**src/rtl/sram_arb_pkg.sv**
```systemverilog
// Shared types for the SRAM client arbiter.
// Arbiter states, mode encodings and client-index width helper.
package sram_arb_pkg;

    typedef enum logic {
        S_ARB_IDLE = 1'b0,
        S_ARB_OWN  = 1'b1
    } arb_state_type;

    localparam logic ARB_FIXED = 1'b0;
    localparam logic ARB_RR    = 1'b1;

    function automatic int idx_width(input int n);
        return (n <= 2) ? 1 : $clog2(n);
    endfunction

endpackage

```
**src/rtl/sram_client_arbiter_if.sv**
```systemverilog
// Client-side and SRAM-controller-side bundle of the arbiter.
// master = top FSM / clients / controller, slave = arbiter.
interface sram_client_arbiter_if #(
    parameter int NUM_CLIENTS = 4,
    parameter int ADDR_W      = 18,
    parameter int DATA_W      = 16
);
    logic                          Mode;
    logic [NUM_CLIENTS-1:0]        Req;
    logic [NUM_CLIENTS*ADDR_W-1:0] Client_address;
    logic [NUM_CLIENTS*DATA_W-1:0] Client_write_data;
    logic [NUM_CLIENTS-1:0]        Client_we_n;
    logic [NUM_CLIENTS-1:0]        Grant;
    logic [NUM_CLIENTS-1:0]        Read_valid;
    logic [DATA_W-1:0]             Read_data;
    logic [ADDR_W-1:0]             SRAM_address;
    logic [DATA_W-1:0]             SRAM_write_data;
    logic                          SRAM_we_n;
    logic [DATA_W-1:0]             SRAM_read_data;
    logic                          Busy;

    modport master (
        output Mode, Req, Client_address, Client_write_data,
        output Client_we_n, SRAM_read_data,
        input  Grant, Read_valid, Read_data, SRAM_address,
        input  SRAM_write_data, SRAM_we_n, Busy
    );

    modport slave (
        input  Mode, Req, Client_address, Client_write_data,
        input  Client_we_n, SRAM_read_data,
        output Grant, Read_valid, Read_data, SRAM_address,
        output SRAM_write_data, SRAM_we_n, Busy
    );
endinterface

```
**src/rtl/sram_client_arbiter_picker.sv**
```systemverilog
// Combinational winner picker for the SRAM client arbiter.
// Scans from a start index with wrap; start=0 gives fixed priority.
module arb_rr_picker #(
    parameter int N     = 4,
    parameter int IDX_W = 2
) (
    input  logic [N-1:0]     req,
    input  logic [N-1:0]     excl,
    input  logic [IDX_W-1:0] start,
    output logic [N-1:0]     win_oh,
    output logic [IDX_W-1:0] win_idx,
    output logic             win_any
);
    int j;

    // First eligible requester at or after start wins
    always_comb begin
        win_oh  = '0;
        win_idx = '0;
        win_any = 1'b0;
        j       = 0;
        for (int k = 0; k < N; k++) begin
            j = int'(start) + k;
            if (j >= N) j = j - N;
            if (!win_any && req[j] && !excl[j]) begin
                win_any   = 1'b1;
                win_oh[j] = 1'b1;
                win_idx   = IDX_W'(j);
            end
        end
    end
endmodule

```
**src/rtl/sram_client_arbiter.sv**
```systemverilog
// N-client arbiter in front of the single SRAM controller port.
// Fixed/round-robin grant, bounded hold, tagged read return.
module sram_client_arbiter
    import sram_arb_pkg::*;
#(
    parameter int NUM_CLIENTS    = 4,
    parameter int ADDR_W         = 18,
    parameter int DATA_W         = 16,
    parameter int READ_LATENCY   = 2,
    parameter int MAX_HOLD       = 64,
    parameter int DEFAULT_CLIENT = 0
) (
    input  logic                  Clock,
    input  logic                  Resetn,
    sram_client_arbiter_if.slave  bus
);
    localparam int N      = NUM_CLIENTS;
    localparam int L      = READ_LATENCY;
    localparam int IDX_W  = idx_width(NUM_CLIENTS);
    localparam int HOLD_W = $clog2(MAX_HOLD + 1);

    arb_state_type         state_q, state_d;
    logic [IDX_W-1:0]      owner_q, owner_d;
    logic [N-1:0]          grant_q, grant_d;
    logic [HOLD_W-1:0]     hold_q, hold_d;
    logic [IDX_W-1:0]      rr_ptr_q, rr_ptr_d;
    logic [L-1:0]          pv_q, pv_d;
    logic [L-1:0][IDX_W-1:0] pi_q, pi_d;
    logic [N-1:0]          rd_valid_q, rd_valid_d;
    logic [DATA_W-1:0]     rd_data_q, rd_data_d;

    logic                  owner_act;
    logic                  rd_push;
    logic                  at_limit;
    logic                  others;
    logic                  arb_go;
    logic [N-1:0]          excl;
    logic [IDX_W-1:0]      start;
    logic [N-1:0]          win_oh;
    logic [IDX_W-1:0]      win_idx;
    logic                  win_any;
    logic [ADDR_W-1:0]     sram_addr;
    logic [DATA_W-1:0]     sram_wdata;
    logic                  sram_we_n;

    assign owner_act = |(grant_q & bus.Req);
    assign rd_push   = |(grant_q & bus.Req & bus.Client_we_n);
    assign at_limit  = (bus.Mode == ARB_RR) &&
                       (hold_q == HOLD_W'(MAX_HOLD));
    assign others    = |(bus.Req & ~grant_q);
    assign start     = (bus.Mode == ARB_RR) ? rr_ptr_q : '0;

    arb_rr_picker #(
        .N     (N),
        .IDX_W (IDX_W)
    ) u_picker (
        .req     (bus.Req),
        .excl    (excl),
        .start   (start),
        .win_oh  (win_oh),
        .win_idx (win_idx),
        .win_any (win_any)
    );

    // Decide whether this edge re-arbitrates and whom to skip
    always_comb begin
        arb_go = 1'b0;
        excl   = '0;
        unique case (state_q)
            S_ARB_IDLE: arb_go = |bus.Req;
            S_ARB_OWN: begin
                if (!owner_act) begin
                    arb_go = 1'b1;
                end else if (at_limit && others) begin
                    arb_go = 1'b1;
                    excl   = grant_q;
                end
            end
            default: arb_go = 1'b0;
        endcase
    end

    // Next owner, grant, hold count and round-robin pointer
    always_comb begin
        state_d  = state_q;
        owner_d  = owner_q;
        grant_d  = grant_q;
        hold_d   = hold_q;
        rr_ptr_d = rr_ptr_q;
        if (arb_go) begin
            if (win_any) begin
                state_d = S_ARB_OWN;
                owner_d = win_idx;
                grant_d = win_oh;
                hold_d  = HOLD_W'(1);
                if (bus.Mode == ARB_RR) begin
                    rr_ptr_d = (int'(win_idx) == N - 1) ?
                               '0 : win_idx + 1'b1;
                end
            end else begin
                state_d = S_ARB_IDLE;
                grant_d = '0;
                hold_d  = '0;
            end
        end else if (state_q == S_ARB_OWN) begin
            if (at_limit) begin
                hold_d = HOLD_W'(1);
            end else if (hold_q != HOLD_W'(MAX_HOLD)) begin
                hold_d = hold_q + 1'b1;
            end
        end
    end

    // Route the owner's bus to SRAM; park on the default client otherwise
    always_comb begin
        sram_addr  = bus.Client_address[DEFAULT_CLIENT*ADDR_W +: ADDR_W];
        sram_wdata = bus.Client_write_data[DEFAULT_CLIENT*DATA_W +: DATA_W];
        sram_we_n  = 1'b1;
        if (owner_act) begin
            sram_addr  = bus.Client_address[int'(owner_q)*ADDR_W +: ADDR_W];
            sram_wdata = bus.Client_write_data[int'(owner_q)*DATA_W +: DATA_W];
            sram_we_n  = bus.Client_we_n[owner_q];
        end
    end

    // Tagged read pipeline matching the controller latency
    always_comb begin
        pv_d       = pv_q;
        pi_d       = pi_q;
        pv_d[0]    = rd_push;
        pi_d[0]    = owner_q;
        for (int i = 1; i < L; i++) begin
            pv_d[i] = pv_q[i-1];
            pi_d[i] = pi_q[i-1];
        end
        rd_valid_d = '0;
        rd_data_d  = rd_data_q;
        if (pv_q[L-1]) begin
            rd_valid_d = {{(N-1){1'b0}}, 1'b1} << pi_q[L-1];
            rd_data_d  = bus.SRAM_read_data;
        end
    end

    // State and pipeline registers
    always_ff @(posedge Clock or negedge Resetn) begin
        if (!Resetn) begin
            state_q    <= S_ARB_IDLE;
            owner_q    <= '0;
            grant_q    <= '0;
            hold_q     <= '0;
            rr_ptr_q   <= '0;
            pv_q       <= '0;
            pi_q       <= '0;
            rd_valid_q <= '0;
            rd_data_q  <= '0;
        end else begin
            state_q    <= state_d;
            owner_q    <= owner_d;
            grant_q    <= grant_d;
            hold_q     <= hold_d;
            rr_ptr_q   <= rr_ptr_d;
            pv_q       <= pv_d;
            pi_q       <= pi_d;
            rd_valid_q <= rd_valid_d;
            rd_data_q  <= rd_data_d;
        end
    end

    assign bus.Grant           = grant_q;
    assign bus.Read_valid      = rd_valid_q;
    assign bus.Read_data       = rd_data_q;
    assign bus.SRAM_address    = sram_addr;
    assign bus.SRAM_write_data = sram_wdata;
    assign bus.SRAM_we_n       = sram_we_n;
    assign bus.Busy            = (|grant_q) | (|pv_q);
endmodule

```
**src/flat_wrapper.sv**
```systemverilog
// flat-port wrapper written by rule: the top's interface ports become plain ports
module sram_client_arbiter_flat import sram_arb_pkg::*;
#(
    parameter int NUM_CLIENTS    = 4,
    parameter int ADDR_W         = 18,
    parameter int DATA_W         = 16,
    parameter int READ_LATENCY   = 2,
    parameter int MAX_HOLD       = 64,
    parameter int DEFAULT_CLIENT = 0
)
  (Clock, Resetn, bus_Mode, bus_Req, bus_Client_address, bus_Client_write_data, bus_Client_we_n, bus_SRAM_read_data, bus_Grant, bus_Read_valid, bus_Read_data, bus_SRAM_address, bus_SRAM_write_data, bus_SRAM_we_n, bus_Busy);
  sram_client_arbiter_if #(.NUM_CLIENTS(NUM_CLIENTS), .ADDR_W(ADDR_W), .DATA_W(DATA_W)) bus_i ();
  input  logic Clock;
  input  logic Resetn;
  input wire logic [$bits(bus_i.Mode)-1:0] bus_Mode;
  input wire logic [$bits(bus_i.Req)-1:0] bus_Req;
  input wire logic [$bits(bus_i.Client_address)-1:0] bus_Client_address;
  input wire logic [$bits(bus_i.Client_write_data)-1:0] bus_Client_write_data;
  input wire logic [$bits(bus_i.Client_we_n)-1:0] bus_Client_we_n;
  input wire logic [$bits(bus_i.SRAM_read_data)-1:0] bus_SRAM_read_data;
  output wire logic [$bits(bus_i.Grant)-1:0] bus_Grant;
  output wire logic [$bits(bus_i.Read_valid)-1:0] bus_Read_valid;
  output wire logic [$bits(bus_i.Read_data)-1:0] bus_Read_data;
  output wire logic [$bits(bus_i.SRAM_address)-1:0] bus_SRAM_address;
  output wire logic [$bits(bus_i.SRAM_write_data)-1:0] bus_SRAM_write_data;
  output wire logic [$bits(bus_i.SRAM_we_n)-1:0] bus_SRAM_we_n;
  output wire logic [$bits(bus_i.Busy)-1:0] bus_Busy;
  assign bus_i.Mode = bus_Mode;
  assign bus_i.Req = bus_Req;
  assign bus_i.Client_address = bus_Client_address;
  assign bus_i.Client_write_data = bus_Client_write_data;
  assign bus_i.Client_we_n = bus_Client_we_n;
  assign bus_i.SRAM_read_data = bus_SRAM_read_data;
  assign bus_Grant = bus_i.Grant;
  assign bus_Read_valid = bus_i.Read_valid;
  assign bus_Read_data = bus_i.Read_data;
  assign bus_SRAM_address = bus_i.SRAM_address;
  assign bus_SRAM_write_data = bus_i.SRAM_write_data;
  assign bus_SRAM_we_n = bus_i.SRAM_we_n;
  assign bus_Busy = bus_i.Busy;
  sram_client_arbiter #(.NUM_CLIENTS(NUM_CLIENTS), .ADDR_W(ADDR_W), .DATA_W(DATA_W), .READ_LATENCY(READ_LATENCY), .MAX_HOLD(MAX_HOLD), .DEFAULT_CLIENT(DEFAULT_CLIENT)) u_core (.Clock(Clock), .Resetn(Resetn), .bus(bus_i));
endmodule
```
**config.mk**
```make
export PLATFORM = ihp-sg13g2
export DESIGN_NAME = sram_client_arbiter_flat
export DESIGN_NICKNAME = d
export VERILOG_FILES = /design/src/rtl/sram_arb_pkg.sv /design/src/rtl/sram_client_arbiter_if.sv /design/src/rtl/sram_client_arbiter_picker.sv /design/src/rtl/sram_client_arbiter.sv /design/src/flat_wrapper.sv
export SDC_FILE = /design/constraint.sdc
export NUM_CORES = 1
export LEC_CHECK = 0
export BUFFER_PORTS_ARGS = -buffer_cell sg13g2_buf_2
export CAP_MARGIN = 20
export CORE_MARGIN = 20
export CORE_UTILIZATION = 48
export CTS_CLUSTER_SIZE = 7
export DETAILED_ROUTE_END_ITERATION = 16
export HOLD_SLACK_MARGIN = 0.1
export PLACE_DENSITY_LB_ADDON = 0.12
export SYNTH_ARGS = -nofsm -noshare
export SYNTH_HDL_FRONTEND = slang
export SYNTH_SLANG_ARGS = --single-unit
```
**constraint.sdc**
```tcl
create_clock -name Clock -period 1.92 [get_ports Clock]
set_input_delay 0.096 -clock Clock [delete_from_list [all_inputs] [get_ports Clock]]
set_output_delay 0.096 -clock Clock [all_outputs]
set_load 0.01 [all_outputs]
```
Yosys cells after proc, flatten, opt, wreduce, memory -nomap -nowiden
Cells that the tools add are included. W data, S select, Z words.

Bits in registers: 42. Input port bits: 163. Output and inout port bits: 60. Word-level logic and storage cells: 148.

Add/subtract/negate cells: 9. Multipliers: 1. $lt $le $gt $ge: 13. Eq/ne operators: 3. Shifts and indexed selects: 3. Muxes and demuxes: 69. Bitwise operators: 9. Reductions and logical operators: 31.

Operators with widths (count): $ge A32 B1 Y1 const B (4); $lt A32 B4 Y1 const B (4); $mux W32 (4); $shiftx A72 B32 Y18 (1); $shiftx A64 B7 Y16 (1); $mux W4 (9); $mux W1 (30); $mux W7 (4); $reduce_or A4 Y1 (5); $bmux W1 S2 (9); $mux W18 (1); $mux W16 (1); $logic_and A1 B1 Y1 (13); $and A4 B4 Y4 (3); $mux W2 (6); $or A4 B4 Y4 (3); $sub A3 B3 Y4 const B (3); $ge A3 B3 Y1 const B (3); $demux W1 S2 (4); $add A7 B1 Y7 const B (1); $eq A7 B7 Y1 const B (1); $logic_not A1 Y1 (7); $ne A7 B7 Y1 const B (1); $add A2 B2 Y3 const B (2); 17 further kinds (18).

Longest topological paths before layout
Gate-level depths: netlist of the first run.

Word-level depth: 27. Mapped depth: 11. Depth with buffers taken out: 8.

By module
A second synthesis of the first run with hierarchy kept.

Cells, all modules: 383. Area, all modules: 5874.1 µm².

Modules (own cells, without submodules): sram_client_arbiter (instances 1, cells each 346, area each 5520.4 µm², seq. area each 2057.5 µm²); arb_rr_picker (instances 1, cells each 37, area each 353.7 µm², seq. area each 0.0 µm²).

Least setup slack after synthesis of the first run
OpenSTA, ideal clock, no wires.

Kind: register to register. Start point: register u_core.rr_ptr_q[0]. End point: register u_core.rr_ptr_q[0]. Library setup time: 122 ps. Arrival: 1460 ps. Data required time: 1798 ps. Path slack: 339 ps. Cell stages (with the launch flop): 12. Buffers on the path: 3. Period minus slack after synthesis: 1581 ps. Cell sequence: dfrbpq_1 -> buf_16 -> o21ai_1 -> buf_4 -> a21o_2 -> buf_8 -> or2_1 -> a221oi_1 -> and4_1 -> o21ai_1 -> and2_1 -> mux2_1.

Word-level cells in the longest chain between the ends: 23. Elaborated cells between the ends (all ways): 66. Those cells by class: add/sub (8); order compare (4); eq/ne (1); mux (38); reduce/logical (15).

RTL lines: start, declared (RTL line sram_client_arbiter.sv:26) `logic [IDX_W-1:0] rr_ptr_q, rr_ptr_d;`; start signal, assigned (RTL line sram_client_arbiter.sv:161) `rr_ptr_q <= rr_ptr_d;`; $mux W2 * (RTL line sram_client_arbiter.sv:51) `assign start = (bus.Mode == ARB_RR) ? rr_ptr_q : '0;`; $sub A2 B3 Y4 or $ge A2 B3 Y1 (tied branches) (RTL line sram_client_arbiter_picker.sv:24) `if (j >= N) j = j - N;`; $mux W32 (RTL line sram_client_arbiter_picker.sv:24); $bmux W1 S2 (RTL line sram_client_arbiter_picker.sv:25) `if (!win_any && req[j] && !excl[j]) begin`; $mux W1 (not written as such) (2 in a row) (RTL line sram_client_arbiter_picker.sv:25); $logic_not A1 Y1 (RTL line sram_client_arbiter_picker.sv:25); $logic_and A1 B1 Y1 (RTL line sram_client_arbiter_picker.sv:25); $mux W1 (RTL line sram_client_arbiter_picker.sv:25); [... 4 more ...]; $logic_not A1 Y1 (RTL line sram_client_arbiter_picker.sv:25); $logic_and A1 B1 Y1 (2 in a row) (RTL line sram_client_arbiter_picker.sv:25); $mux W1 (RTL line sram_client_arbiter_picker.sv:25); $logic_not A1 Y1 (RTL line sram_client_arbiter_picker.sv:25); $logic_and A1 B1 Y1 (2 in a row) (RTL line sram_client_arbiter_picker.sv:25); $mux W2 (RTL line sram_client_arbiter_picker.sv:25); $add A2 B1 Y2 or $eq A2 B1 Y1 (tied branches) (RTL line sram_client_arbiter.sv:98, sram_client_arbiter.sv:97); $mux W2 (RTL line sram_client_arbiter.sv:97) `rr_ptr_d = (int'(win_idx) == N - 1) ?`.

Mark *: on every way between the ends. The rest lies on a longest branch, timed or not. The select of a mux whose other input is x is not followed. A chain may end at the register's enable or synchronous reset.

Worst setup path after layout of the first run
Start point: register u_core.hold_q[4]. End point: register u_core.rr_ptr_q[1].

Word-level cells in the longest chain between the ends: 26. Elaborated cells between the ends (all ways): 47. Those cells by class: add/sub (1); eq/ne (2); mux (27); reduce/logical (17).

RTL lines: start, declared (RTL line sram_client_arbiter.sv:25) `logic [HOLD_W-1:0] hold_q, hold_d;`; start signal, assigned (RTL line sram_client_arbiter.sv:160) `hold_q <= hold_d;`; $eq A7 B7 Y1 * (RTL line sram_client_arbiter.sv:49) `(hold_q == HOLD_W'(MAX_HOLD));`; $logic_and A1 B1 Y1 * (RTL line sram_client_arbiter.sv:48) `assign at_limit = (bus.Mode == ARB_RR) &&`; $logic_and A1 B1 Y1 * (RTL line sram_client_arbiter.sv:74) `end else if (at_limit && others) begin`; $mux W4 (RTL line sram_client_arbiter.sv:74); $mux W4 (RTL line sram_client_arbiter.sv:72) `if (!owner_act) begin`; $mux W4 (RTL line sram_client_arbiter.sv:69) `unique case (state_q)`; $bmux W1 S2 (RTL line sram_client_arbiter_picker.sv:25); $mux W1 (not written as such) (2 in a row) (RTL line sram_client_arbiter_picker.sv:25); [... 7 more ...]; $logic_not A1 Y1 (RTL line sram_client_arbiter_picker.sv:25); $logic_and A1 B1 Y1 (2 in a row) (RTL line sram_client_arbiter_picker.sv:25); $mux W1 (RTL line sram_client_arbiter_picker.sv:25); $logic_not A1 Y1 (RTL line sram_client_arbiter_picker.sv:25); $logic_and A1 B1 Y1 (2 in a row) (RTL line sram_client_arbiter_picker.sv:25); $mux W2 (RTL line sram_client_arbiter_picker.sv:25); $add A2 B1 Y2 or $eq A2 B1 Y1 (tied branches) (RTL line sram_client_arbiter.sv:98, sram_client_arbiter.sv:97); $mux W2 (RTL line sram_client_arbiter.sv:97).

Marks and branches as above.

==> results.yml, run 1 <==
synth:
  synth_ff_type: "dfrbpq_1"
  yosysWarningCount: 1
  synth_comb_area_leader: "compound AO/OA/AOI/OAI gates"
  synth_xor_area_frac: 0.0110
  syn_inst: 439
  yosys.area.top_type_share: 0.313
  synth_cell_types: 39
  yosysSeqAreaShare: 0.313
  synth_compound_area_frac: 0.226
  syn-mean-instance-area_um2: 15.0
  syn-cell-area_mm2: 0.00659
  yosys.area_share.simple: 0.182
  ys_ff_latch: 42
  yosys-mux-area-fraction: 0.174
  syn-num-nets: 602
  synth.area.top_cells: "dfrbpq_1 31%, mux2_1 16%, a22oi_1 12%"
  yosysTopAreaCell: "dfrbpq_1"
cts:
  cts_tree: "built"
  cts.clk_slew.worst_paths_ps: 40
  clk_latency_ps: 220
  clock-root-buffer: "buf_4"
  htreeDepth: 3
  numCtsBuffers: 9
  cts_buffer_depth: 2
  cts.sinks: 42
route:
  viasPerCell: 6.41
  drt_iter0_drc: 352
  drc: 0
  wl_per_cell_um: 29.8
  drt-total-wl_mm: 21.1
  ant_nets: 0
  dr.pass1.iters: 4
  vias: 4534
timing:
  clock_skew_ps: 5.38
  maxSlewViolCount: 0
  worst_pin_slew_ps: 363
  drv_fanout: 0
  min_period_ps: 1800
  whs_ps: 134
  hold_violations: 0
  setup_ws_ps: 124
  final-setup-viol-count: 0
  min_period_over_period: 0.936
  rsz0062_at_grt: "no"
  tns_ps: 0
  max_slew_margin: 0.855
  max_freq_mhz: 557
worst_setup_path:
  path_class: "register to register"
  start_kind: "register"
  cp_data_required_time_ps: 2030
  cp_data_arrival_time_ps: 1910
  critPathCaptureType: "register"
  crit_fanout: 6
placement:
  gp_congestion: 0.684
  io_buffers: 222
  dp_hpwl_mm: 17.5
  place_inst: 673
  post-place-ws_ps: 142
power:
  powerDensity_mw_per_mm2: 602
  irDropWorstVdd_mv: 8.29
  power_leakage_nw: 327
global_routing:
  grt_pass1_wl_mm: 31.1
  grt_pass1_vias: 4407
  antenna_found_initial: 0
  track_usage: 0.113
  grt_max_degree: 9
  overflow: 0
layout:
  area_growth_pct: 35.8
  drive_above_1_share: 0.345
  finalNonFillerCells: 707
  nNetsFinal: 866
  insertedDiodeCount: 0
  final_util: 0.676
floorplanning:
  core_mm2: 0.0132
  die_w_um: 157
  tap_cells: 0
  pin_count: 223
  dieArea_mm2: 0.0247
  die_h_um: 157
  core.rowCount: 30
  start_util: 0.498
flow_run:
  maxCapViolations: 0
outcome:
  status: "finished clean"
min_path:
  min_path_type: "input port to register"
[per-stage QoR]
| stage | instance area [µm²] | total power [mW] |
|---|---|---|
| global route | 8940 | 5.73 |
| detailed placement | 8490 | 4.94 |
| floorplan | 6590 | 3.88 |
| global placement | 8490 | 4.90 |
| finish | 8940 | 5.38 |
| CTS | 8930 | 5.34 |
[path summary, 6_finish.rpt]
check / startpoint / endpoint / slack, ps / depth (start not counted)
max: u_core.hold_q[4] / u_core.rr_ptr_q[1] / 120 / 8
min: bus_Client_we_n[3] / u_core.pv_q[0] / 130 / 3
max reg2reg: u_core.hold_q[4] / u_core.rr_ptr_q[1] / 120 / 8
min reg2reg: u_core.pi_d[2] / u_core.pi_q[2] / 200 / 0
max in group asynchronous: Resetn / u_core.bus.Read_data[5] / 940 / 4
min in group asynchronous: Resetn / u_core.bus.Read_data[11] / 470 / 2
[worst max-delay path, cell delays in order, from the launching register on]
cell      delay, ps
dfrbpq_1        210
or4_1           240
nor4_2          230
nand3_1         180
a21oi_2         170
mux2_1          200
a221oi_1        220
nand3_1         110
mux2_1          130
[area by class of cell]
class	instances	area, µm²
Multi-Input combinational cell	339	3910
Clock inverter	6	32.7
Fill cell	679	4290
Inverter	10	56.2
Clock buffer	9	131
Sequential cell	42	2060
Timing Repair Buffer	301	2750
[Yosys cell counts, types with 2 or more instances]
cell,instances
a21o_1,3
a21oi_1,15
a21oi_2,3
a221oi_1,5
a22oi_1,73
and2_1,42
and4_1,3
buf_1,34
buf_16,3
buf_2,5
buf_8,5
dfrbpq_1,42
inv_1,9
mux2_1,58
mux4_1,2
nand2_1,13
nand2b_1,10
nand3_1,16
nand3b_1,3
nand4_1,4
nor2_1,18
nor2b_1,2
nor3_1,4
nor4_1,2
o21ai_1,43
or2_1,6
xor2_1,4
[cells in the final DEF (no fill, tap or decap), types with 2 or more instances in the layout]
cell and n:
a22oi_1 73, xor2_1 4, nor4_1 2, buf_2 224, mux4_1 2, buf_1 59, nand4_1 4, and4_1 3
o21ai_1 43, or2_1 6, nor3_1 4, a221oi_1 5, nand3b_1 3, a21oi_1 15, nor2_1 18, nand3_1 16
and2_1 42, a21o_1 3, dlygate4sd3_1 17, buf_4 10, nor2b_1 2, inv_1 15, nand2b_1 10, nand2_1 13
dfrbpq_1 42, a21oi_2 3, mux2_1 58
[sequential cells by signal, indices dropped and copies added (netlist names)]
signal	cells
u_core.owner_q	2
u_core.bus.Read_data	16
u_core.bus.Read_valid	4
u_core.state_q	1
u_core.bus.Grant	4
u_core.rr_ptr_q	2
u_core.pi_d	2
u_core.pi_q	2
u_core.hold_q	7
u_core.pv_q	2
[metal layers]
| metal | wire length [µm] | global-route usage | vias to the layer above |
|---|---|---|---|
| Metal1 | - | - | 2187 |
| Metal2 | 10200 | 0.284 | 2147 |
| Metal3 | 9620 | 0.180 | 198 |
| Metal4 | 1230 | 0.00132 | 2 |
| Metal5 | 10 | 0 | - |
[cells by family (layout without fill, tap and decap cells)]
logic type	count (synthesis)	count (layout)
xor+xnor	5	5
buf+inv	58	326
simple gates	130	130
flops	42	42
mux	61	61
compound gates	143	143
[report_power, final]
group / internal, mW / switching [mW]
combinational: 1.51 / 1.65
sequential: 1.66 / 0.191
clock: 0.181 / 0.193
total: 3.35 / 2.03
[timing repair]
item                                   CTS  global route
setup endpoints to repair                0             3
resized for setup                        0             0
endpoints found under the hold margin   20             0
hold buffers                            17             0
setup buffers                            0             2
Power figures use the tool's default switching activity.
==> run 2: changes to the inputs <==
Settings changed: CELL_PAD_IN_SITES_DETAIL_PLACEMENT set to 1, CELL_PAD_IN_SITES_GLOBAL_PLACEMENT set to 1, CORE_UTILIZATION 48 to 35.
==> results.yml, run 2 (synthesis results as in run 1) <==
global_routing:
  grt_max_degree: 9
  antenna_found_initial: 0
  use_metal3: 0.161
  track_usage: 0.0995
  busiest_layer: "Metal2"
  grt_pass1_wl_mm: 34.8
  metal2_usage: 0.247
  overflow: 0
  metal4_usage: 0
  grt_pass1_vias: 4617
cts:
  cts.clk_slew.worst_paths_ps: 50
  cts.sinks: 42
  clk_latency_ps: 230
  htreeDepth: 3
  cts_tree: "built"
  numCtsBuffers: 9
  cts_buffer_depth: 2
  clock-root-buffer: "buf_4"
layout:
  nNetsFinal: 863
  largest_register_ffs: 16
  final_area_mm2: 0.00894
  final_cell_mix: "225 x buf_2, 73 x a22oi_1, 58 x mux2_1, 55 x buf_1, 43 x o21ai_1"
  final_common_cell: "buf_2"
  drive_above_1_share: 0.351
  insertedDiodeCount: 0
  area_growth_pct: 35.7
timing:
  drv_fanout: 0
  final-setup-viol-count: 0
  max_slew_margin: 0.855
  hold_violations: 0
  worst_pin_slew_ps: 363
  max_freq_mhz: 550
  min_period_ps: 1820
  maxSlewViolCount: 0
  rsz0062_at_grt: "no"
  clock_skew_ps: 8.51
  tns_ps: 0
  min_period_over_period: 0.947
worst_setup_path:
  cp_data_required_time_ps: 2040
  crit_fanout: 6
  r2r_start: "u_core.hold_q[4]"
  start_kind: "register"
  rr_worst_depth: 9
  cp_data_arrival_time_ps: 1940
  critPathCaptureType: "register"
  path_class: "register to register"
  cp-startpoint: "u_core.hold_q[4]"
  r2r-end: "u_core.rr_ptr_q[1]"
  ff2ff_setup_slack_ps: 100
floorplanning:
  die_w_um: 177
  dieArea_mm2: 0.0314
  core_mm2: 0.0181
  tap_cells: 0
  core.rowCount: 35
  start_util: 0.364
  die_h_um: 177
  pin_count: 223
power:
  p_int_mw: 3.35
  powerDensity_mw_per_mm2: 615
  irDropWorstVdd_mv: 14.4
  switchingPower_mw: 2.15
  pwr-share-seq: 0.337
  p_sw_frac: 0.391
  power_leakage_nw: 559
  clock_power_share: 0.072
  combPwrFrac: 0.591
placement:
  dp_hpwl_mm: 20.2
  gp_congestion: 0.657
  dpl_cell_area_mm2: 0.00848
  io_buffers: 222
flow_run:
  maxCapViolations: 0
outcome:
  status: "finished clean"
route:
  ant_nets: 0
  drt-total-wl_mm: 24.1
  drc: 0
  vias: 4397
  drt_iter0_drc: 225
  dr.pass1.iters: 4
  wl_per_cell_um: 34.3
  viasPerCell: 6.25
min_path:
  hold_path_end: "u_core.pv_q[0]"
  hold_depth: 3
  min_path_type: "input port to register"
  hold_path_startpoint: "bus_Client_we_n[0]"
==> run 2: cell count changes in the layout (fill, tap and decap cells not counted) <==
cell	delta
and2_2	+1
nor2_2	+1
and2_1	-1
buf_8	+1
buf_2	+1
nor2_1	-1
buf_1	-4
buf_4	-1
==> run 2: critical path: stages (launching register included) <==
cell and delay (ps):
dfrbpq_1 210, or4_1 250, nor4_2 220, nand3_1 120, buf_2 110, a21oi_2 130
mux2_1 200, a221oi_1 200, nand3_1 130, mux2_1 140
==> run 2: timing repair <==
action                                  in CTS  in global routing
hold buffers                                17                  0
setup buffers                                0                  1
resized for setup                            0                  2
hold endpoints to repair                    18                  0
endpoints found under the setup margin       0                 19
==> run 2: worst max path at each step <==
stage               slack (ps)                   end  depth (start not counted)
floorplan                  340    u_core.rr_ptr_q[0]                         11
global placement           220    u_core.rr_ptr_q[1]                          8
detailed placement         120    u_core.rr_ptr_q[1]                          8
CTS                         60  bus_SRAM_address[13]                          8
global route                20    u_core.rr_ptr_q[1]                         10
finish                     100    u_core.rr_ptr_q[1]                          9
==> run 2: layout make-up <==
type,instances,area [µm²]
Sequential cell,42,2060
Inverter,10,56.2
Clock inverter,6,32.7
Multi-Input combinational cell,339,3920
Clock buffer,9,131
Timing Repair Buffer,298,2740
Fill cell,1335,9160
==> run 2: stage by stage <==
step,utilization,setup slack [ps],cells,hold slack [ps],power (mW)
global route,0.494,19.3,704,152,5.86
finish,0.494,101,704,145,5.50
CTS,0.493,57.3,703,151,5.50
detailed placement,0.469,122,671,185,5.07
global placement,0.469,215,671,184,5.00
floorplan,-,339,439,184,3.88
==> run 2: power by group through the flow <==
stage | registers (mW) | clock network (mW) | logic, mW
2_1_floorplan | 1.83 | 0 | 2.05
3_3_place_gp | 1.85 | 0 | 3.16
3_5_place_dp | 1.86 | 0 | 3.21
4_1_cts | 1.85 | 0.405 | 3.24
5_1_grt | 1.88 | 0.439 | 3.55
6_report | 1.85 | 0.398 | 3.25
==> run 2: metal layers <==
layer,up-vias,routed length [µm]
Metal3,89,11000
Metal4,4,732
Metal2,2122,12400
Metal5,-,30
Metal1,2182,-
==> run 3: changes to the inputs <==
Settings changed: CORE_UTILIZATION 35 to 34, SYNTH_HIERARCHICAL set to 1.
==> results.yml, run 3 <==
outcome:
  status: "finished clean"
placement:
  dp_hpwl_mm: 18.0
  gp_congestion: 0.653
  io_buffers: 222
worst_setup_path:
  start_kind: "register"
  crit_slowest_cell: "and4_1"
  crit_fanout: 7
  crit_cells: 10
  cp_slowest_stage_delay_ps: 250
  r2r_start: "u_core/hold_q[1]"
  cp-startpoint: "u_core/hold_q[1]"
  crit_family: "simple AND/OR/NAND/NOR gates"
  rr_worst_depth: 10
  r2r-end: "u_core/rr_ptr_q[1]"
  ff2ff_setup_slack_ps: 140
  path_buf_inv: 0
  crit_end: "u_core/rr_ptr_q[1]"
  crit_chain: "nor4_2, and4_1, and4_2, and2_1, nand2b_2, o21ai_1, a21o_1, a22oi_1, xor2_1, mux2_1"
  path_class: "register to register"
  cp_data_arrival_time_ps: 1890
  cp_data_required_time_ps: 2030
  critPathCaptureType: "register"
timing:
  min_period_ps: 1780
  tns_ps: 0
  max_slew_margin: 0.906
  maxSlewViolCount: 0
  min_period_over_period: 0.926
  clock_skew_ps: 3.94
  drv_fanout: 0
  whs_ps: 126
  final-setup-viol-count: 0
  rsz0062_at_grt: "no"
  hold_violations: 0
  worst_pin_slew_ps: 236
  max_freq_mhz: 562
cts:
  cts.clk_slew.worst_paths_ps: 40
  cts_setup_buffers: 0
  cts_buffer_depth: 2
  htreeDepth: 3
  clock-root-buffer: "buf_4"
  cts.sinks: 42
  clk_latency_ps: 220
  cts_tree: "built"
  numCtsBuffers: 9
synth:
  syn-cell-area_mm2: 0.00588
  synth_cell_types: 33
  syn-num-nets: 546
  synth.area.top_cells: "dfrbpq_1 35%, mux2_1 18%, a22oi_1 13%"
  syn-mean-instance-area_um2: 15.3
  ys_ff_latch: 42
  yosysSeqAreaShare: 0.350
  synth_ff_type: "dfrbpq_1"
  yosysWarningCount: 5
  yosysTopAreaCell: "dfrbpq_1"
  synth.most_common_cell: "a22oi_1"
  syn_inst: 383
  synthTopCellsByCount: "73 x a22oi_1, 58 x mux2_1, 47 x and2_1, 42 x dfrbpq_1, 38 x o21ai_1"
  yosys.area.top_type_share: 0.350
global_routing:
  antenna_found_initial: 0
  use_metal3: 0.148
  track_usage: 0.0954
  metal2_usage: 0.244
  busiest_layer: "Metal2"
  grt_max_degree: 9
  grt_pass1_vias: 4162
  grt_pass1_wl_mm: 31.2
  overflow: 0
  metal4_usage: 0.00110
layout:
  multi_input_area_mm2: 0.00349
  area_growth_pct: 43.3
  final_common_cell: "buf_2"
  largest_register_ffs: 16
  drive_above_1_share: 0.369
  fillCellCount: 1255
  nNetsFinal: 812
  insertedDiodeCount: 0
  seq_area_mm2: 0.00206
  final_cell_mix: "225 x buf_2, 73 x a22oi_1, 58 x mux2_1, 47 x and2_1, 46 x buf_1"
floorplanning:
  tap_cells: 0
  pin_count: 223
  dieArea_mm2: 0.0294
  die_w_um: 171
  core_mm2: 0.0168
  start_util: 0.349
  die_h_um: 171
  core.rowCount: 34
route:
  drc: 0
  vias: 3932
  wl_per_cell_um: 33.1
  drt_iter0_drc: 218
  viasPerCell: 6.02
  drt-total-wl_mm: 21.6
  ant_nets: 0
  dr.pass1.iters: 4
min_path:
  min_path_type: "input port to register"
flow_run:
  maxCapViolations: 0
power:
  powerDensity_mw_per_mm2: 594
  power_leakage_nw: 510
  irDropWorstVdd_mv: 12.4
run 3: changes by cell type in the layout (fill, tap and decap cells not counted), moves of 6 or more:
cell,before,now
a21oi_1,15,9
nor2_1,17,7
buf_1,55,46
and2_1,41,47
nand2_1,13,7
nand3_1,16,9
run 3: worst min-delay path by stage:
stage | startpoint | to | slack, ps | depth (start not counted)
final | bus_Client_we_n[2] | u_core/pv_q[0] | 130 | 3
after global routing | bus_Client_we_n[2] | u_core/pv_q[0] | 110 | 3
after CTS | Resetn | u_core/bus.Grant[1] | 110 | 1
after detailed placement | u_core/pi_d[3] | u_core/pi_q[3] | 180 | 0
after global placement | u_core/pi_d[2] | u_core/pi_q[2] | 180 | 0
after floorplan | u_core/pi_d[2] | u_core/pi_q[2] | 180 | 0
run 3: power by group:
part	switching, mW	internal (mW)
Sequential	0.168	1.65
Combinational	1.48	1.32
Clock	0.198	0.182
run 3: cells by family (layout without fill, tap and decap cells):
group                     after synthesis  count (layout)  synth area share
muxes                                  60              60             0.189
xor gates and xnor gates                7               7            0.0173
buffers and inverters                  43             313            0.0553
AOI/OAI and AO/OA                     122             122             0.212
DFF                                    42              42             0.350
and+or+nand+nor                       109             109             0.176
run 3: metal layers:
metal	routed length, µm	part of all wire
Metal5	10	0.00046
Metal3	9500	0.44
Metal4	535	0.025
Metal2	11600	0.54
run 3: cell type report:
class / count / area share
multi-input cells: 298 / 0.415
repair buffers: 288 / 0.315
flip-flops and latches: 42 / 0.244
clock buffers: 9 / 0.0155
inverters: 10 / 0.00646
clock inverters: 6 / 0.00388
run 3: metrics by stage:
stage | std cells | worst slack (ps) | total power [mW] | util | area (µm²)
6_report | 653 | 142 | 5.00 | 0.500 | 8420
2_1_floorplan | 383 | 266 | 3.47 | - | 5880
5_1_grt | 653 | 18.7 | 5.33 | 0.500 | 8420
3_3_place_gp | 621 | 203 | 4.56 | 0.474 | 7980
3_5_place_dp | 621 | 143 | 4.61 | 0.474 | 7980
4_1_cts | 652 | 133 | 5.02 | 0.499 | 8400
run 3: tightest hold or removal path: cells and delay by family:
family                 cells  cell delay [ps]
and+or+nand+nor            2              120
buffers and inverters      1               60
run 3: what timing repair did:
action                                  4_1_cts  5_1_grt
resized for setup                             0        2
endpoints found under the setup margin        0        4
hold endpoints to repair                     16        1
hold buffers                                 16        1
